This run uses the IHP SG13G2 PDK with a modified .lib file. The gates' delay, capacitance and power values were changed, so the results differ from those of the original IHP SG13G2. The other PDK files (.lef, .gds, wire RC) are unchanged.

## src/rtl/btn_step_conditioner.sv

```systemverilog
// Push-button / direction-switch conditioner: 2-flop sync, CE-paced debounce, one STEP per press.
// Hold-to-repeat is built in when BTN_STEP_AUTOREPEAT_EN is defined.
module btn_step_conditioner #(
  parameter int DB_TICKS   = 20,
  parameter int REP_DELAY  = 500000,
  parameter int REP_PERIOD = 100000,
  parameter int CNT_W      = 20
) (
  input  logic clk,
  input  logic SYS_NRST,
  input  logic CE,
  input  logic btn,
  input  logic switch,
  output logic STEP,
  output logic UP
);

  typedef enum logic [0:0] {
    ST_IDLE    = 1'b0,
    ST_PRESSED = 1'b1
  } state_e;

  localparam int TICK_MAX =
    (DB_TICKS > REP_DELAY) ? ((DB_TICKS > REP_PERIOD) ? DB_TICKS : REP_PERIOD)
                           : ((REP_DELAY > REP_PERIOD) ? REP_DELAY : REP_PERIOD);
  localparam logic [CNT_W-1:0] TICK_MAX_C = CNT_W'(TICK_MAX);
  localparam logic [CNT_W-1:0] DB_C       = CNT_W'(DB_TICKS);

  // Counters stop at the largest tick target so they can never wrap.
  function automatic logic [CNT_W-1:0] sat_inc(input logic [CNT_W-1:0] v);
    return (v < TICK_MAX_C) ? (v + CNT_W'(1)) : v;
  endfunction

  logic [1:0]       btn_sync_q;
  logic [1:0]       sw_sync_q;
  logic             btn_s;
  logic             sw_s;
  logic [CNT_W-1:0] sw_cnt_q;
  logic [CNT_W-1:0] sw_cnt_inc_s;
  logic             up_q;
  state_e           state_q;
  logic [CNT_W-1:0] btn_cnt_q;
  logic [CNT_W-1:0] btn_cnt_inc_s;
  logic             btn_release_s;
  logic             step_q;

  assign btn_s         = btn_sync_q[1];
  assign sw_s          = sw_sync_q[1];
  assign sw_cnt_inc_s  = sat_inc(sw_cnt_q);
  assign btn_cnt_inc_s = sat_inc(btn_cnt_q);
  assign btn_release_s = !btn_s && (btn_cnt_inc_s >= DB_C);

`ifdef BTN_STEP_AUTOREPEAT_EN
  localparam logic [CNT_W-1:0] REP_DELAY_C  = CNT_W'(REP_DELAY);
  localparam logic [CNT_W-1:0] REP_PERIOD_C = CNT_W'(REP_PERIOD);

  logic [CNT_W-1:0] hold_q;
  logic [CNT_W-1:0] hold_inc_s;
  logic             rep_run_q;
  logic [CNT_W-1:0] rep_lim_s;

  assign hold_inc_s = sat_inc(hold_q);
  assign rep_lim_s  = rep_run_q ? REP_PERIOD_C : REP_DELAY_C;
`endif

  // Two-flop synchronisers; the switch path resets to "count up".
  always_ff @(posedge clk or negedge SYS_NRST) begin
    if (!SYS_NRST) begin
      btn_sync_q <= 2'b00;
      sw_sync_q  <= 2'b11;
    end else begin
      btn_sync_q <= {btn_sync_q[0], btn};
      sw_sync_q  <= {sw_sync_q[0], switch};
    end
  end

  // Direction debouncer: UP follows the synced switch after DB_TICKS differing ticks.
  always_ff @(posedge clk or negedge SYS_NRST) begin
    if (!SYS_NRST) begin
      sw_cnt_q <= '0;
      up_q     <= 1'b1;
    end else if (CE) begin
      if (sw_s != up_q) begin
        if (sw_cnt_inc_s >= DB_C) begin
          up_q     <= sw_s;
          sw_cnt_q <= '0;
        end else begin
          sw_cnt_q <= sw_cnt_inc_s;
        end
      end else begin
        sw_cnt_q <= '0;
      end
    end else begin
      sw_cnt_q <= sw_cnt_q;
    end
  end

  // Press/release FSM; btn_cnt_q debounces the press in IDLE and the release in PRESSED.
  always_ff @(posedge clk or negedge SYS_NRST) begin
    if (!SYS_NRST) begin
      state_q   <= ST_IDLE;
      btn_cnt_q <= '0;
      step_q    <= 1'b0;
`ifdef BTN_STEP_AUTOREPEAT_EN
      hold_q    <= '0;
      rep_run_q <= 1'b0;
`endif
    end else if (CE) begin
      step_q <= 1'b0;
      case (state_q)
        ST_IDLE: begin
          if (!btn_s) begin
            btn_cnt_q <= '0;
          end else if (btn_cnt_inc_s >= DB_C) begin
            state_q   <= ST_PRESSED;
            btn_cnt_q <= '0;
            step_q    <= 1'b1;
`ifdef BTN_STEP_AUTOREPEAT_EN
            hold_q    <= '0;
            rep_run_q <= 1'b0;
`endif
          end else begin
            btn_cnt_q <= btn_cnt_inc_s;
          end
        end
        ST_PRESSED: begin
          if (btn_s) begin
            btn_cnt_q <= '0;
          end else if (btn_release_s) begin
            state_q   <= ST_IDLE;
            btn_cnt_q <= '0;
`ifdef BTN_STEP_AUTOREPEAT_EN
            hold_q    <= '0;
            rep_run_q <= 1'b0;
`endif
          end else begin
            btn_cnt_q <= btn_cnt_inc_s;
          end
`ifdef BTN_STEP_AUTOREPEAT_EN
          // Hold time keeps running through short low glitches; a release tick never repeats.
          if (!btn_release_s) begin
            if (hold_inc_s >= rep_lim_s) begin
              hold_q    <= '0;
              rep_run_q <= 1'b1;
              step_q    <= !step_q;
            end else begin
              hold_q <= hold_inc_s;
            end
          end
`endif
        end
        default: begin
          state_q   <= ST_IDLE;
          btn_cnt_q <= '0;
        end
      endcase
    end else begin
      step_q <= 1'b0;
    end
  end

  assign STEP = step_q;
  assign UP   = up_q;

endmodule

```

## config.mk

```make
export PLATFORM = ihp-sg13g2
export DESIGN_NAME = btn_step_conditioner
export DESIGN_NICKNAME = d
export VERILOG_FILES = /design/src/rtl/btn_step_conditioner.sv
export SDC_FILE = /design/constraint.sdc
export NUM_CORES = 1
export LEC_CHECK = 0
export ABC_AREA = 1
export ABC_CLOCK_PERIOD_IN_PS = 900
export BUFFER_PORTS_ARGS = -buffer_cell sg13g2_buf_2
export CORE_MARGIN = 20
export CORE_UTILIZATION = 30
export CTS_BUF_LIST = sg13g2_buf_16
export CTS_CLUSTER_DIAMETER = 120
export DETAILED_ROUTE_END_ITERATION = 8
export GPL_TIMING_DRIVEN = 0
export HOLD_SLACK_MARGIN = 0.02
export LIB_FILES = /design/modified/sg13g2_stdcell_typ_1p20V_25C.lib
export PLACE_DENSITY = 0.63
export SLEW_MARGIN = 5
export SYNTH_ARGS = -nofsm -noshare
export SYNTH_HDL_FRONTEND = slang
export SYNTH_SLANG_ARGS = --single-unit
```

## constraint.sdc

```tcl
create_clock -name clk -period 0.9 [get_ports clk]
set_clock_uncertainty 0.15 [all_clocks]
set_input_delay 0.18 -clock clk [delete_from_list [all_inputs] [get_ports clk]]
set_output_delay 0.18 -clock clk [all_outputs]
set_load 0.01 [all_outputs]
```

## ihp-sg13g2_excerpts/config.mk

```make
# From ihp-sg13g2/config.mk (excerpt)
# The design's config.mk overrides what is set with ?=.
export DONT_USE_CELLS += \
sg13g2_lgcp_1 \
sg13g2_sighold \
sg13g2_slgcp_1 \
sg13g2_dfrbp_2
export CORE_MARGIN ?= 17.5
export PLACE_DENSITY ?= 0.65
export MIN_ROUTING_LAYER    ?= Metal2
export MAX_ROUTING_LAYER    ?= Metal5
```

## ihp-sg13g2_excerpts/tech.lef

```lef
# From ihp-sg13g2/lef/sg13g2_tech.lef (excerpt)
LAYER Metal2
  TYPE ROUTING ;
  DIRECTION VERTICAL ;
  PITCH 0.48 ;
  WIDTH 0.20 ;
END Metal2
LAYER Metal3
  TYPE ROUTING ;
  DIRECTION HORIZONTAL ;
  PITCH 0.42 ;
  WIDTH 0.20 ;
END Metal3
LAYER Metal4
  TYPE ROUTING ;
  DIRECTION VERTICAL ;
  PITCH 0.48 ;
  WIDTH 0.20 ;
END Metal4
LAYER Metal5
  TYPE ROUTING ;
  DIRECTION HORIZONTAL ;
  PITCH 0.42 ;
  WIDTH 0.20 ;
END Metal5
# From ihp-sg13g2/lef/sg13g2_stdcell.lef (excerpt)
SITE CoreSite
  CLASS CORE ;
  SIZE 0.48 BY 3.78 ;
END CoreSite
```

## ihp-sg13g2_excerpts/setRC.tcl

```tcl
# From ihp-sg13g2/setRC.tcl (excerpt)
# Resistance in kohm and capacitance in pF, per um of wire. Final timing uses extracted values instead.
set_layer_rc -layer Metal2 -resistance 2.53519E-03 -capacitance 1.69121E-04
set_layer_rc -layer Metal3 -resistance 1.54329E-03 -capacitance 1.82832E-04
set_layer_rc -layer Metal4 -resistance 6.31424E-04 -capacitance 1.66454E-04
set_layer_rc -layer Metal5 -resistance 6.84051E-04 -capacitance 8.57431E-05
set_wire_rc -signal -resistance 2.07259E-03 -capacitance 1.73072E-04
set_wire_rc -clock -resistance 2.48603E-03 -capacitance 1.44812E-04
```

## ihp-sg13g2_excerpts/modified/cells.lib

```liberty
/* modified .lib: these are not the original PDK's values */
/* An excerpt, not the whole library; the values are the modified ones that the flow read. Cells:
   for some kinds of gate, the type with the most instances after synthesis of the first run. It
   also covers part of the worst setup path after synthesis of the first run. Delay tables are given
   for some arcs of that path, cut to the rows and columns near its slews and loads. Further tables
   are examples, with their first few index points only. Other cells, attributes and tables are
   omitted. */
/* /design/modified/sg13g2_stdcell_typ_1p20V_25C.lib (modified) */
library (sg13g2_stdcell_typ_1p20V_25C) {
  delay_model : table_lookup;
  capacitive_load_unit (1,pf);
  leakage_power_unit : "1pW";
  time_unit : "1ns";
  voltage_unit : "1V";
  input_threshold_pct_fall : 50;
  input_threshold_pct_rise : 50;
  nom_voltage : 1.2;
  output_threshold_pct_fall : 50;
  output_threshold_pct_rise : 50;
  slew_lower_threshold_pct_fall : 20;
  slew_lower_threshold_pct_rise : 20;
  slew_upper_threshold_pct_fall : 80;
  slew_upper_threshold_pct_rise : 80;
  power_lut_template (POWER_7x7ds1) {
    variable_1 : input_transition_time;
    variable_2 : total_output_net_capacitance;
  }
  lu_table_template (TIMING_DELAY_7x7ds1) {
    variable_1 : input_net_transition;
    variable_2 : total_output_net_capacitance;
  }
  power_lut_template (passive_POWER_7x1ds1) {
    variable_1 : input_transition_time;
  }
  cell (sg13g2_buf_16) {
    area : 45.36;
    cell_leakage_power : 1011.33;
    pin (X) {
      direction : "output";
      function : "A";
      timing () {
        related_pin : "A";
        timing_sense : positive_unate;
        timing_type : combinational;
        cell_rise (TIMING_DELAY_7x7ds1) {
          index_1 ("0.0186, 0.0966");
          index_2 ("0.001, 0.3744, 0.624");
          values ( \
            "0.0654844, 0.152032, 0.203584", \
            "0.109524, 0.197468, 0.24891" \
          );
        }
      }
    }
    pin (A) {
      direction : "input";
      capacitance : 0.0160269;
    }
  }
  cell (sg13g2_dfrbpq_1) {
    area : 48.9888;
    cell_leakage_power : 423.728;
    pin (Q) {
      direction : "output";
      function : "IQ";
      timing () {
        related_pin : "CLK";
        timing_sense : non_unate;
        timing_type : rising_edge;
        cell_rise (TIMING_DELAY_7x7ds1) {
          index_1 ("0.0186, 0.0966, 0.174");
          index_2 ("0.001, 0.0234");
          values ( \
            "0.186011, 0.263652", \
            "0.230721, 0.309045", \
            "0.261267, 0.339448" \
          );
        }
      }
    }
    pin (CLK) {
      direction : "input";
      capacitance : 0.0026035;
      internal_power () {
        rise_power (passive_POWER_7x1ds1) {
          index_1 ("0.0186, 0.0966, 0.174");
          values ( \
            "0.00961072, 0.00927463, 0.0092976" \
          );
        }
      }
    }
    pin (D) {
      direction : "input";
      capacitance : 0.00133444;
    }
    pin (RESET_B) {
      direction : "input";
      capacitance : 0.00478146;
    }
    ff (IQ,IQN) {
      clear : "RESET_B'";
      clocked_on : "CLK";
      next_state : "D";
    }
  }
  cell (sg13g2_inv_1) {
    area : 5.4432;
    cell_leakage_power : 73.0837;
    pin (Y) {
      direction : "output";
      function : "!(A)";
      timing () {
        related_pin : "A";
        timing_sense : negative_unate;
        timing_type : combinational;
        cell_rise (TIMING_DELAY_7x7ds1) {
          index_1 ("0.0186, 0.0966, 0.174");
          index_2 ("0.001, 0.0234, 0.039");
          values ( \
            "0.0259115, 0.10697, 0.161453", \
            "0.0501901, 0.160498, 0.217151", \
            "0.0623187, 0.202898, 0.266159" \
          );
        }
      }
    }
    pin (A) {
      direction : "input";
      capacitance : 0.0026954;
    }
  }
  cell (sg13g2_nand2_1) {
    area : 7.2576;
    cell_leakage_power : 104.807;
    pin (Y) {
      direction : "output";
      function : "!(A*B)";
      internal_power () {
        related_pin : "B";
        rise_power (POWER_7x7ds1) {
          index_1 ("0.0186, 0.0966, 0.174");
          index_2 ("0.001, 0.0234");
          values ( \
            "0.00205242, 0.00220766", \
            "0.00189191, 0.00206443", \
            "0.00201432, 0.00199954" \
          );
        }
      }
    }
    pin (A) {
      direction : "input";
      capacitance : 0.00268391;
    }
    pin (B) {
      direction : "input";
      capacitance : 0.00276965;
    }
  }
  cell (sg13g2_nand2_2) {
    area : 10.8864;
    pin (Y) {
      direction : "output";
      function : "!(A*B)";
      timing () {
        related_pin : "A";
        timing_sense : negative_unate;
        timing_type : combinational;
        cell_fall (TIMING_DELAY_7x7ds1) {
          index_1 ("0.0186, 0.0966, 0.174");
          index_2 ("0.001, 0.0468, 0.078");
          values ( \
            "0.0280366, 0.129772, 0.196935", \
            "0.0491508, 0.171584, 0.239563", \
            "0.061064, 0.207901, 0.280051" \
          );
        }
      }
    }
    pin (A) {
      direction : "input";
      capacitance : 0.00520021;
    }
    pin (B) {
      direction : "input";
      capacitance : 0.00531321;
    }
  }
  cell (sg13g2_nand3_1) {
    area : 9.072;
    pin (Y) {
      direction : "output";
      function : "!(A*B*C)";
      timing () {
        related_pin : "C";
        timing_sense : negative_unate;
        timing_type : combinational;
        cell_fall (TIMING_DELAY_7x7ds1) {
          index_1 ("0.0186, 0.0966");
          index_2 ("0.001, 0.0234");
          values ( \
            "0.0577226, 0.194438", \
            "0.0837218, 0.226001" \
          );
        }
      }
    }
    pin (A) {
      direction : "input";
      capacitance : 0.00267819;
    }
    pin (B) {
      direction : "input";
      capacitance : 0.00279883;
    }
    pin (C) {
      direction : "input";
      capacitance : 0.00277063;
    }
  }
  cell (sg13g2_nor2_1) {
    area : 7.2576;
    cell_leakage_power : 86.2404;
    pin (Y) {
      direction : "output";
      function : "!(A+B)";
      timing () {
        related_pin : "B";
        timing_sense : negative_unate;
        timing_type : combinational;
        cell_fall (TIMING_DELAY_7x7ds1) {
          index_1 ("0.0186, 0.0966");
          index_2 ("0.001, 0.0234");
          values ( \
            "0.0212805, 0.0715284", \
            "0.0419006, 0.116188" \
          );
        }
      }
      internal_power () {
        related_pin : "B";
        rise_power (POWER_7x7ds1) {
          index_1 ("0.0186, 0.0966, 0.174");
          index_2 ("0.001, 0.0234, 0.039");
          values ( \
            "0.00188939, 0.00224278, 0.0022449", \
            "0.00181883, 0.00202853, 0.00205858", \
            "0.00194916, 0.00200982, 0.00202593" \
          );
        }
      }
    }
    pin (A) {
      direction : "input";
      capacitance : 0.0031319;
    }
    pin (B) {
      direction : "input";
      capacitance : 0.00300663;
    }
  }
  cell (sg13g2_xnor2_1) {
    area : 14.5152;
    cell_leakage_power : 151.918;
    pin (Y) {
      direction : "output";
      function : "!(A^B)";
      timing () {
        related_pin : "A";
        timing_sense : non_unate;
        timing_type : combinational;
        cell_rise (TIMING_DELAY_7x7ds1) {
          index_1 ("0.0186, 0.0966");
          index_2 ("0.001, 0.0234, 0.039");
          values ( \
            "0.0582038, 0.199464, 0.295691", \
            "0.0876734, 0.233884, 0.330501" \
          );
        }
      }
    }
    pin (A) {
      direction : "input";
      capacitance : 0.0069148;
    }
    pin (B) {
      direction : "input";
      capacitance : 0.00625862;
    }
  }
}
```

Results with the modified .lib:
======== Word-level counts from Yosys, hierarchy flattened ========
Index checks and enable logic that the tools add are counted.
word-level totals
  bits in registers ....................... 47
  bits of input ports ..................... 5
  output and inout port bits .............. 2
  logic and storage cells ................. 34
cells by class
  add/subtract/negate cells ............... 2
  order comparisons ....................... 4
  eq/ne operators ......................... 1
  multiplexer cells ....................... 16
  bitwise operators ....................... 1
  reductions and logical operators ........ 3
operators by type and width
  kind                                                                 number
  two-way mux 20 bit                                                   8
  adder 20 x 1 -> 20 bit (second input constant)                       2
  greater-or-equal comparator 20 x 5 -> 1 bit (second input constant)  2
  < comparator 20 x 19 -> 1 bit (second input constant)                2
  one-hot mux 20 bit (2 select lines)                                  1
  two-way mux 1 bit                                                    6
  AND reduction 3 bit                                                  1
  one-hot mux 1 bit (2 select lines)                                   1
  logical AND 1 bit                                                    1
  zero test 1 bit                                                      1
  != test 1 bit                                                        1
  NOT 1 bit                                                            1

======== Logic depth before layout (Yosys ltp) ========
Gate-level depths: netlist of the first run.
  depth in word-level cells ............... 7
  gate-level depth with buffers ........... 7
  gate-level depth less buffers ........... 7

======== Worst setup path after synthesis of the first run ========
No wires, ideal clock.
  path kind ............................... input port to flip-flop
  start ................................... input port CE
  end ..................................... register sw_cnt_q[0]
  setup time .............................. 0.142 ns
  arrival ................................. 0.562 ns
  data required time ...................... 0.608 ns
  setup slack ............................. 0.046 ns
  stages on the path ...................... 6
  path buffers ............................ 1
  path through ............................ buf_16 -> nand3_1 -> nand2_1 -> nand2_2 -> nand2_2 -> nor2_1
RTL lines
  element                 line  text
  start: declaration      11    input logic CE,
  end signal: assignment  88    sw_cnt_q <= sw_cnt_inc_s;
  end signal: assignment  94    sw_cnt_q <= sw_cnt_q;
  end: declaration        38    logic [CNT_W-1:0] sw_cnt_q;

======== Worst setup path after layout of the first run ========
  start ................................... register btn_cnt_q[1]
  end ..................................... register btn_cnt_q[4]
on the way
  cells in the longest elaborated chain, start to end .. 7
  elaborated cells between the ends (all ways) .. 10
  classes of those cells .................. add/sub (1); order compare (2); mux (6); reduce/logical (1)
RTL lines
  element                                                                  line     text
  start: declaration                                                       42       logic [CNT_W-1:0] btn_cnt_q;
  start signal: assignment                                                 123      btn_cnt_q <= btn_cnt_inc_s;
  start signal: assignment                                                 137      btn_cnt_q <= btn_cnt_inc_s;
  adder 20 x 1 -> 20 bit or < comparator 20 x 19 -> 1 bit (tied branches)  31       return (v < TICK_MAX_C) ? (v + CNT_W'(1)) : v;
  two-way mux 20 bit *                                                     31
  greater-or-equal comparator 20 x 5 -> 1 bit                              51, 114
  logical AND 1 bit                                                        51       assign btn_release_s = !btn_s && (btn_cnt_inc_s >= DB_C);
  two-way mux 20 bit                                                       129      end else if (btn_release_s) begin
  two-way mux 20 bit                                                       127      if (btn_s) begin
  one-hot mux 20 bit (2 select lines) *                                    110      case (state_q)
Every way passes the cells marked *; elsewhere a longest branch is shown, timed or not.
A chain may end at the register's enable or synchronous reset.

======== The excerpt's cells in the synthesized netlist of the first run ========
cells by type
  cell type        number  area of all instances (µm²)
  nand2_1          21      152.4
  dfrbpq_1         17      832.8
  nor2_1           15      108.9
  inv_1            12      65.3
  nand3_1          7       63.5
  nand2_2          4       43.5
  buf_16           1       45.4
  xnor2_1          1       14.5
  other types (3)  9       83.5
  total            87      1409.8

======== Cell delays on the worst setup path before layout of the first run ========
No wires, ideal clock.
launch
  path kind ............................... input port to flip-flop
  input arrival ........................... 0.1800 ns
arcs
  cell type  timing arc  edge in and out  input transition (ns)  load (pF)  cell delay (ns)
  buf_16     A to X      rise to rise     0.0000                 0.0346     0.0627
  nand3_1    C to Y      rise to fall     0.0254                 0.0080     0.1027
  nand2_1    B to Y      fall to rise     0.0990                 0.0080     0.0790
  nand2_2    A to Y      rise to fall     0.0607                 0.0078     0.0561
  nand2_2    A to Y      fall to rise     0.0433                 0.0154     0.0500
  nor2_1     B to Y      rise to fall     0.0536                 0.0013     0.0315
end of the path
  arrival ................................. 0.5620 ns
  data required time ...................... 0.6081 ns
  setup slack ............................. 0.0461 ns

Results with the modified .lib:
==> results of run 1 <==
[layer usage]
| metal | GRT usage [%] | wire length (um) | vias up |
|---|---|---|---|
| Metal4 | 0 | 21 | 0 |
| Metal1 | - | - | 341 |
| Metal3 | 4.211 | 826 | 6 |
| Metal5 | 0 | 0 | - |
| Metal2 | 8.697 | 1381 | 237 |
[layout make-up]
type                       count  area share (%)
buffer                         1           2.343
multi-input combinational     57           27.65
sequential                    17           43.67
inverter                      12           3.749
timing repair buffer          22           10.03
clock buffer                   5           11.72
clock inverter                 3          0.8435
[cells by family (layout without fill, tap and decap cells)]
kind of cell	Yosys count	in the layout	share of synthesized area, %
xor+xnor	1	1	1.030
buf+inv	13	43	7.851
simple gates	56	56	32.05
flops	17	17	59.07
[worst reg2reg max path, delay by kind of cell (launching register included)]
family / cells / stage delay (ps)
simple gates: 4 / 410
flops: 1 / 220
[state kept, by name (all words and copies together) (netlist names)]
name / flops
btn_cnt_q: 5
sw_cnt_q: 5
btn_sync_q: 2
sw_sync_q: 2
STEP: 1
UP: 1
state_q: 1
[cells in the final DEF (no fill, tap or decap)]
master         synthesis  routed
inv_4                  0       1
dfrbpq_2               0       7
nor3_1                 5       1
nand2b_1               3       3
xnor2_1                1       1
nor2_2                 1       6
inv_2                  0       1
buf_1                  0      14
inv_1                 12      13
nand3_1                7       7
nor2_1                15      10
nand2_2                4      10
buf_4                  0       1
nand2_1               21      15
dlygate4sd3_1          0       2
nor3_2                 0       4
dfrbpq_1              17      10
buf_16                 1       6
buf_2                  0       5
[power groups by stage]
stage | logic, mW | registers, mW | clock network (mW)
floorplan | 0.120 | 1.01 | 0
global placement | 0.152 | 1.02 | 0
detailed placement | 0.162 | 1.02 | 0
CTS | 0.231 | 1.02 | 1.41
global route | 0.290 | 1.03 | 1.44
finish | 0.257 | 1.02 | 1.39
[worst max-delay path by stage]
stage	end	slack, ps	depth (start not counted)
floorplan	sw_cnt_q[0]$_DFFE_PN0P_	50	6
global placement	sw_cnt_q[0]$_DFFE_PN0P_	-30	6
detailed placement	sw_cnt_q[2]$_DFFE_PN0P_	-270	7
CTS	sw_cnt_q[0]$_DFFE_PN0P_	-20	7
global route	btn_cnt_q[4]$_DFFE_PN0P_	-100	4
finish	btn_cnt_q[4]$_DFFE_PN0P_	-40	4
[repair_timing]
item | CTS | global route
setup buffers | 9 | 3
hold buffers | 2 | 0
cloned | 0 | 0
gates resized for setup | 19 | 8
pin swaps | 11 | 4
hold endpoints to repair | 2 | 0
setup endpoints to repair | 11 | 14
==> run_results.csv, run 1 <==
group,metric,value,unit
timing,slew_headroom,90.03,%
power_and_ir_drop,pwr-share-comb,9.6,%
place,dp_hpwl,1.430,mm
floorplanning,tapCellCount,0,
layout,fin_util,44.20,%
logic_synthesis,syn-cell-area,1410,sq um
routing,ant_nets,0,
power_and_ir_drop,clkPwrFrac,52.0,%
logic_synthesis,synth.distinct_cells,11,
logic_synthesis,syn_area_per_cell,16.20,sq um
clock_tree,cts_sinks,17,
power_and_ir_drop,powerDensity,1379,nW/um^2
hold_path,hold_path_depth,3,
floorplanning,core_area,4380,sq um
critical_path,max_stage_delay,220,ps
global_routing,overflow,0,
floorplanning,die-width,108.6,um
clock_tree,cts_buffer_depth,2,
logic_synthesis,synth_ff_type,"dfrbpq_1",
layout,final_area,1936,sq um
floorplanning,rows,17,
clock_tree,root_buffer,"buf_16",
logic_synthesis,synth.top_cell.area_share,59.07,%
layout,antennaDiodeCount,0,
routing,vias_per_cell,4.991,
logic_synthesis,ys_seq_elements,17,
place,dpl_worst_slack,-266.1,ps
timing,tightest_slew,250.1,ps
logic_synthesis,synth-seq-area-share,59.07,%
timing,final_hold_viol_count,0,
layout,num-fill-cells,274,
clock_tree,clk_latency,160,ps
global_routing,grt_antenna_before_repair,0,
layout,finalNetCount,121,
critical_path,r2r_end,"btn_cnt_q[4]$_DFFE_PN0P_",
floorplanning,io_pins,7,
power_and_ir_drop,max-vdd-ir-drop,0.005655,V
critical_path,regToRegStartpoint,"btn_cnt_q[1]$_DFFE_PN0P_",
timing,grt_setup_unrepaired,"yes",
floorplanning,die_area,11780,sq um
routing,dr.pass1.iters,4,
critical_path,worst_path_dominant_cell_family,"simple AND/OR/NAND/NOR gates",
logic_synthesis,synthCells,87,
logic_synthesis,synth_most_common_cell,"nand2_1",
routing,drt_wl_total,2.229,mm
timing,fin_crit,938.9,ps
clock_tree,cts_tree,"built",
timing,tns,-173.1,ps
logic_synthesis,synth_fp_nets,92,
logic_synthesis,yosys_warnings,1,
power_and_ir_drop,seq_power_share,38.3,%
timing,setup_viol,7,
clock_tree,cts_made_buffers,5,
routing,drt_iter0_drc,28,
place,portBuffers,5,
place,gp_congestion,0.4846,
power_and_ir_drop,p_sw_share,15.87,%
power_and_ir_drop,p_sw,0.4238,mW
critical_path,cp-end-kind,"register",
floorplanning,die_h,108.6,um
critical_path,crit_chain,"nand3_1 -> nor3_2 -> nor2_2 -> nor2_1",
global_routing,grt_pass1_vias,614,
critical_path,crit_start,"btn_cnt_q[1]$_DFFE_PN0P_",
place,place_area,1477,sq um
critical_path,cp_num_buf_inv,0,
outcome,outcome,"finished with violations",
power_and_ir_drop,p_leak,114.5,nW
routing,via_count,584,
hold_path,hp-class,"in -> reg",
global_routing,grt_pass1_wl,3.801,mm
timing,period_share,104.3,%
critical_path,slowest_stage,"dfrbpq_2",
routing,drcViolationCount,0,
place,dp_cells,95,
layout,drive_above_1_share,35.04,%
clock_tree,cts_max_level,2,
layout,final_cell_count_no_fill,117,
outcome,violations,"setup timing",
global_routing,grt_max_degree,9,
logic_synthesis,synthTopCellsByCount,"21 x nand2_1, 17 x dfrbpq_1, 15 x nor2_1",
critical_path,worst-setup-path-type,"reg -> reg",
timing,drv_fanout,0,
power_and_ir_drop,p_total,2.671,mW
critical_path,r2r_slack,-40,ps
logic_synthesis,synth_area_leaders,"dfrbpq_1 59%, nand2_1 11%, nor2_1 7.7%, inv_1 4.6%, nand3_1 4.5%",
timing,setup_ws,-38.89,ps
timing,slew_violations,0,
clock_tree,clkSlewWorstSetupHoldPaths,20,ps
timing,fmax,1065,MHz
run,cap_violations,0,
hold_path,hp-start,"CE",
critical_path,reg2regPathDepth,4,
layout,area_growth,37.32,%
critical_path,worstPathRequired,760,ps
logic_synthesis,yosysTopAreaCell,"dfrbpq_1",
power_and_ir_drop,intPower,2.247,mW
hold_path,whs_endpoint,"sw_cnt_q[0]$_DFFE_PN0P_",
global_routing,grt_use_total,3.073,%
layout,multi_input_area,535.2,sq um
critical_path,arrival,800,ps
timing,holdWs,70.69,ps
critical_path,start_kind,"register",
floorplanning,start_util,32.19,%
critical_path,path_max_fanout,3,
layout,final-seq-area,845.5,sq um
routing,wl_per_cell,19.05,um
Note: power is estimated with default switching activity, not from simulation.
==> inputs of run 2 (changes only) <==
CORE_ASPECT_RATIO = 1.2   (was unset)
MAX_ROUTING_LAYER = Metal4   (was unset)
TNS_END_PERCENT = 50   (was unset)
Results with the modified .lib:
==> run_results.csv, run 2 (synthesis gave the netlist of run 1 again) <==
group,metric,value,unit
floorplanning,die_area,11810,sq um
critical_path,max_stage_delay,230,ps
global_routing,grt_antenna_before_repair,0,
critical_path,r2r_slack,-60,ps
critical_path,arrival,820,ps
routing,dr.pass1.iters,4,
timing,fmax,1046,MHz
place,dpl_worst_slack,-309.2,ps
run,cap_violations,0,
layout,antennaDiodeCount,0,
routing,vias_per_cell,5.214,
power_and_ir_drop,p_total,2.655,mW
clock_tree,root_buffer,"buf_16",
routing,metal2Wirelength,1.242,mm
global_routing,grt_use_total,3.879,%
floorplanning,tapCellCount,0,
layout,final_area,1923,sq um
critical_path,path_max_fanout,4,
floorplanning,start_util,31.46,%
routing,wl_metal4,51,um
timing,drv_fanout,0,
place,dp_hpwl,1.403,mm
floorplanning,die-width,102.6,um
routing,wl_metal3,744,um
clock_tree,cts_made_buffers,5,
critical_path,reg2regPathDepth,4,
critical_path,cp_num_buf_inv,1,
timing,setup_viol,5,
routing,via_count,584,
timing,slew_violations,0,
routing,drcViolationCount,0,
global_routing,grt_pass1_wl,3.326,mm
global_routing,overflow,0,
layout,layout_commonest_cell,"nand2_1",
place,place_area,1477,sq um
timing,setup_ws,-56.17,ps
timing,holdWs,78.19,ps
power_and_ir_drop,clkPwrFrac,52.0,%
floorplanning,die_h,115.1,um
critical_path,start_kind,"register",
critical_path,slowest_stage,"dfrbpq_2",
place,gp_congestion,0.5871,
critical_path,worst_path_dominant_cell_family,"simple AND/OR/NAND/NOR gates",
timing,tightest_slew,257.2,ps
layout,final_cell_count_no_fill,112,
global_routing,grt_max_degree,9,
global_routing,grt_pass1_vias,582,
power_and_ir_drop,pwr-share-comb,9.4,%
clock_tree,cts_sinks,17,
critical_path,worst-setup-path-type,"reg -> reg",
place,dp_cells,95,
critical_path,crit_chain,"nand3_1 -> nor2_2 -> buf_1 -> nor3_2",
power_and_ir_drop,p_sw_share,15.56,%
critical_path,cp-end-kind,"register",
critical_path,r2r_end,"btn_cnt_q[2]$_DFFE_PN0P_",
power_and_ir_drop,powerDensity,1380,nW/um^2
clock_tree,clkSlewWorstSetupHoldPaths,20,ps
clock_tree,cts_buffer_depth,2,
place,portBuffers,5,
layout,final_cell_mix,"13 x nand2_1, 12 x nand2_2, 11 x inv_1",
layout,num-fill-cells,269,
floorplanning,rows,19,
power_and_ir_drop,seq_power_share,38.6,%
floorplanning,core_area,4482,sq um
hold_path,hp-class,"in -> async",
power_and_ir_drop,p_leak,121.2,nW
clock_tree,cts_tree,"built",
timing,grt_setup_unrepaired,"yes",
routing,wl_per_cell,18.19,um
power_and_ir_drop,max-vdd-ir-drop,0.01364,V
layout,reg.largest.list,"btn_cnt_q: 5 flops, sw_cnt_q: 5 flops",
floorplanning,io_pins,7,
routing,drt_wl_total,2.037,mm
layout,area_growth,36.42,%
clock_tree,cts_max_level,2,
timing,slew_headroom,89.74,%
timing,fin_crit,956.2,ps
critical_path,worstPathRequired,770,ps
outcome,outcome,"finished with violations",
outcome,violations,"setup timing",
clock_tree,clk_latency,150,ps
routing,drt_iter0_drc,18,
layout,drive_above_1_share,42.86,%
power_and_ir_drop,p_sw,0.4132,mW
timing,period_share,106.2,%
power_and_ir_drop,intPower,2.241,mW
timing,final_hold_viol_count,0,
routing,ant_nets,0,
critical_path,regToRegStartpoint,"btn_cnt_q[0]$_DFFE_PN0P_",
layout,finalNetCount,116,
run 2: per-stage QoR:
stage	TNS [ps]	utilization, %
after floorplan	0	-
after global placement	-209.4	32.47
after detailed placement	-3367	32.96
after CTS	-116.5	42.43
after global routing	-767.3	42.92
final	-142.6	42.92
run 2: worst max-delay path by stage:
stage,start,endpoint,slack (ps),depth (start not counted)
floorplan,CE,sw_cnt_q[0]$_DFFE_PN0P_,50,6
global placement,CE,sw_cnt_q[3]$_DFFE_PN0P_,-30,6
detailed placement,CE,sw_cnt_q[3]$_DFFE_PN0P_,-310,7
CTS,btn_cnt_q[1]$_DFFE_PN0P_,btn_cnt_q[2]$_DFFE_PN0P_,-30,4
global route,btn_cnt_q[0]$_DFFE_PN0P_,btn_cnt_q[2]$_DFFE_PN0P_,-120,4
finish,btn_cnt_q[0]$_DFFE_PN0P_,btn_cnt_q[2]$_DFFE_PN0P_,-60,4
run 2: cell type report:
cell class,count,area [sq um],share of cell area [%]
flip-flops and latches,17,845.5,43.96
multi-input cells,57,553.4,28.77
clock buffers,5,226.8,11.79
repair buffers,17,159.7,8.302
inverters,12,76.20,3.962
plain buffers,1,45.36,2.358
clock inverters,3,16.33,0.8491
run 2: power by group through the flow:
stage,combinational (mW),clock (mW),sequential (mW)
CTS,0.242,1.40,1.02
floorplan,0.120,0,1.01
global placement,0.152,0,1.01
global route,0.276,1.43,1.03
finish,0.250,1.38,1.02
detailed placement,0.160,0,1.02
run 2: repair_timing:
action | in CTS | in global routing
resized for setup | 28 | 5
setup buffers | 6 | 1
pin swaps | 10 | 10
endpoints found under the hold margin | 2 | 0
hold buffers | 2 | 0
endpoints found under the setup margin | 11 | 13
run 2: worst reg2reg max path: cells and delay by family (launching register included):
family,cells,stage delay [ps]
flip-flops,1,230
AND/OR/NAND/NOR,3,320
buffers and inverters,1,110
run 2: per-layer routing:
layer,share of wire [%],track usage (%),vias up
Metal1,-,-,328
Metal2,61,7.349,244
Metal3,37,4.163,12
Metal4,2.5,0,0
Metal5,0,-,-
==> inputs of run 3 (changes only) <==
--- a/config.mk
+++ b/config.mk
@@ -6,5 +6,5 @@
 export NUM_CORES = 1
 export LEC_CHECK = 0
-export ABC_AREA = 1
+export ABC_AREA = 0
 export ABC_CLOCK_PERIOD_IN_PS = 900
 export BUFFER_PORTS_ARGS = -buffer_cell sg13g2_buf_2
@@ -16,8 +16,8 @@
 export DETAILED_ROUTE_END_ITERATION = 8
 export GPL_TIMING_DRIVEN = 0
-export HOLD_SLACK_MARGIN = 0.02
+export HOLD_SLACK_MARGIN = 0.1
 export LIB_FILES = /design/modified/sg13g2_stdcell_typ_1p20V_25C.lib
 export MAX_ROUTING_LAYER = Metal4
-export PLACE_DENSITY = 0.63
+export PLACE_DENSITY = 0.62
 export SLEW_MARGIN = 5
 export SYNTH_ARGS = -nofsm -noshare
==> constraint.sdc (replaced) <==
create_clock -name clk -period 0.9 [get_ports clk]
set_clock_uncertainty 0.15 [all_clocks]
set_input_delay 0.045 -clock clk [delete_from_list [all_inputs] [get_ports clk]]
set_output_delay 0.045 -clock clk [all_outputs]
set_load 0.01 [all_outputs]
Results with the modified .lib:
==> run_results.csv, run 3 <==
group,metric,value,unit
global_routing,overflow,0,
floorplanning,rows,19,
timing,tightest_slew,230.7,ps
routing,dr.pass1.iters,4,
timing,final_hold_viol_count,0,
power_and_ir_drop,pwr-share-comb,8.8,%
place,gp_congestion,0.5979,
logic_synthesis,synth_most_common_cell,"dfrbpq_1",
logic_synthesis,synth.top_cell.area_share,58.25,%
layout,layout_commonest_cell,"buf_1",
critical_path,arrival,1050,ps
clock_tree,hold_buffers,3,
logic_synthesis,synth-simple-area-share,20.43,%
floorplanning,die_h,115.6,um
logic_synthesis,yosys_warnings,1,
global_routing,grt_pass1_wl,3.830,mm
critical_path,r2r_slack,-280,ps
outcome,violations,"setup timing",
power_and_ir_drop,intPower,2.235,mW
routing,drt_iter0_drc,40,
floorplanning,start_util,31.90,%
critical_path,reg2regPathDepth,4,
timing,tns,-2176,ps
outcome,outcome,"finished with violations",
logic_synthesis,synth-compound-area-share,11.42,%
power_and_ir_drop,p_sw,0.4162,mW
routing,metal2Wirelength,1.512,mm
timing,fin_crit,1184,ps
critical_path,crit_start,"btn_cnt_q[0]$_DFFE_PN0P_",
layout,final-seq-area,854.6,sq um
logic_synthesis,synth.distinct_cells,24,
global_routing,grt_pass1_vias,644,
layout,final_cell_mix,"17 x buf_1, 14 x buf_2, 12 x dfrbpq_2",
routing,ant_nets,0,
clock_tree,clk_latency,150,ps
routing,via_count,666,
floorplanning,die_area,11910,sq um
timing,fmax,844.5,MHz
critical_path,worst-setup-path-type,"reg -> reg",
critical_path,r2r_end,"btn_cnt_q[4]$_DFFE_PN0P_",
clock_tree,cts_made_buffers,5,
logic_synthesis,synth_ff_type,"dfrbpq_1",
clock_tree,cts_max_level,2,
timing,drv_fanout,0,
clock_tree,cts_tree,"built",
logic_synthesis,syn_area_per_cell,18.10,sq um
place,dp_hpwl,1.547,mm
logic_synthesis,synthTopCellsByCount,"17 x dfrbpq_1, 11 x nand2_1, 8 x o21ai_1",
floorplanning,core_area,4482,sq um
layout,finalNetCount,125,
floorplanning,io_pins,7,
critical_path,path_max_fanout,2,
hold_path,whs_endpoint,"btn_cnt_q[4]$_DFFE_PN0P_",
clock_tree,root_buffer,"buf_16",
logic_synthesis,synth_comb_area_leader,"simple AND/OR/NAND/NOR gates",
layout,area_growth,44.04,%
hold_path,hold_path_depth,4,
clock_tree,cts_sinks,17,
power_and_ir_drop,powerDensity,1287,nW/um^2
critical_path,regToRegStartpoint,"btn_cnt_q[0]$_DFFE_PN0P_",
global_routing,grt_use_total,4.136,%
place,dpl_worst_slack,-314.7,ps
routing,wl_per_cell,20.56,um
layout,multi_input_area,620.5,sq um
routing,vias_per_cell,5.504,
power_and_ir_drop,clkPwrFrac,52.3,%
power_and_ir_drop,p_leak,113.4,nW
layout,drive_above_1_share,38.02,%
global_routing,grt_max_degree,9,
logic_synthesis,synth-seq-area-share,58.25,%
timing,slew_headroom,90.80,%
logic_synthesis,synth_fp_nets,84,
critical_path,worstPathRequired,760,ps
timing,slew_violations,0,
layout,reg.largest.list,"btn_cnt_q: 5 flops, sw_cnt_q: 5 flops",
critical_path,start_kind,"register",
timing,period_share,131.6,%
power_and_ir_drop,p_sw_share,15.70,%
power_and_ir_drop,p_total,2.651,mW
hold_path,hp-start,"CE",
floorplanning,die-width,103.0,um
logic_synthesis,synthXorXnorAreaFrac,3.046,%
power_and_ir_drop,max-vdd-ir-drop,0.01672,V
logic_synthesis,synth.area.mux_share,3.934,%
logic_synthesis,ys_seq_elements,17,
timing,grt_setup_unrepaired,"yes",
routing,drcViolationCount,0,
place,portBuffers,6,
routing,wl_metal4,67,um
power_and_ir_drop,seq_power_share,38.9,%
hold_path,hp-class,"in -> reg",
logic_synthesis,syn-cell-area,1430,sq um
global_routing,grt_antenna_before_repair,0,
routing,wl_metal3,909,um
routing,routed.top_layer,"Metal4",
logic_synthesis,yosysTopAreaCell,"dfrbpq_1",
logic_synthesis,synthCells,79,
layout,antennaDiodeCount,0,
critical_path,cp-end-kind,"register",
run,cap_violations,0,
layout,num-fill-cells,267,
timing,setup_viol,13,
clock_tree,clkSlewWorstSetupHoldPaths,20,ps
routing,drt_wl_total,2.488,mm
floorplanning,tapCellCount,0,
timing,setup_ws,-284.1,ps
logic_synthesis,synth_area_leaders,"dfrbpq_1 58%, nand2_1 5.6%, o21ai_1 5.1%, nor3_1 4.4%, a21oi_1 3.8%",
clock_tree,cts_buffer_depth,2,
[run 3: cell count changes in the layout (fill, tap and decap cells not counted), sizes merged, moves of 3 or more]
cell	change
nand3	-5
o21ai	+8
buf	+16
nor2	-13
a21oi	+6
inv	-7
nand2	-14
mux2	+3
[run 3: metal layers]
layer / vias up / track usage (%)
Metal5: - / -
Metal4: 0 / 0
Metal3: 14 / 3.979
Metal1: 372 / -
Metal2: 280 / 8.480
[run 3: through the flow]
step / instances / util, % / hold slack (ps) / area (sq um)
6_report: 121 / 45.95 / 42.80 / 2059
5_1_grt: 121 / 45.95 / 60.20 / 2059
4_1_cts: 118 / 44.49 / 54.81 / 1994
3_5_place_dp: 89 / 34.13 / 3.735 / 1530
3_3_place_gp: 85 / 33.48 / 4.059 / 1501
2_1_floorplan: 79 / - / -66.65 / 1446
[run 3: worst max-delay path by stage]
stage / depth (start not counted) / end / slack, ps
floorplan: 4 / btn_cnt_q[4]$_DFFE_PN0P_ / -230
global placement: 4 / btn_cnt_q[4]$_DFFE_PN0P_ / -300
detailed placement: 4 / btn_cnt_q[4]$_DFFE_PN0P_ / -310
CTS: 4 / btn_cnt_q[4]$_DFFE_PN0P_ / -300
global route: 5 / btn_cnt_q[3]$_DFFE_PN0P_ / -330
finish: 4 / btn_cnt_q[4]$_DFFE_PN0P_ / -280
[run 3: power groups by stage]
stage | Clock [mW] | Combinational [mW] | Sequential [mW]
floorplan | 0 | 0.105 | 1.02
global placement | 0 | 0.136 | 1.03
detailed placement | 0 | 0.146 | 1.04
CTS | 1.39 | 0.216 | 1.02
global route | 1.43 | 0.258 | 1.04
finish | 1.39 | 0.233 | 1.03
[run 3: cells by family after synthesis]
| logic type | after synthesis |
|---|---|
| and+or+nand+nor | 33 |
| AOI/OAI and AO/OA | 17 |
| DFF | 17 |
| buffers and inverters | 6 |
| xor gates and xnor gates | 3 |
| muxes | 3 |
[run 3: what timing repair did]
item	4_1_cts	5_1_grt
setup endpoints to repair	21	13
setup buffers	18	3
resized for setup	12	13
endpoints found under the hold margin	9	3
pin swaps	15	16
[run 3: critical path, cell delays in order, from the launching register on]
cell,delay [ps]
dfrbpq_2,220
and2_2,90
or3_1,210
o21ai_1,180
a21o_1,190
[run 3: final cells by class]
| type | count | area share, % |
|---|---|---|
| clock inverters | 3 | 0.7930 |
| plain buffers | 1 | 0.7048 |
| flip-flops and latches | 17 | 41.50 |
| clock buffers | 5 | 11.01 |
| inverters | 5 | 1.322 |
| repair buffers | 34 | 14.54 |
| multi-input cells | 56 | 30.13 |
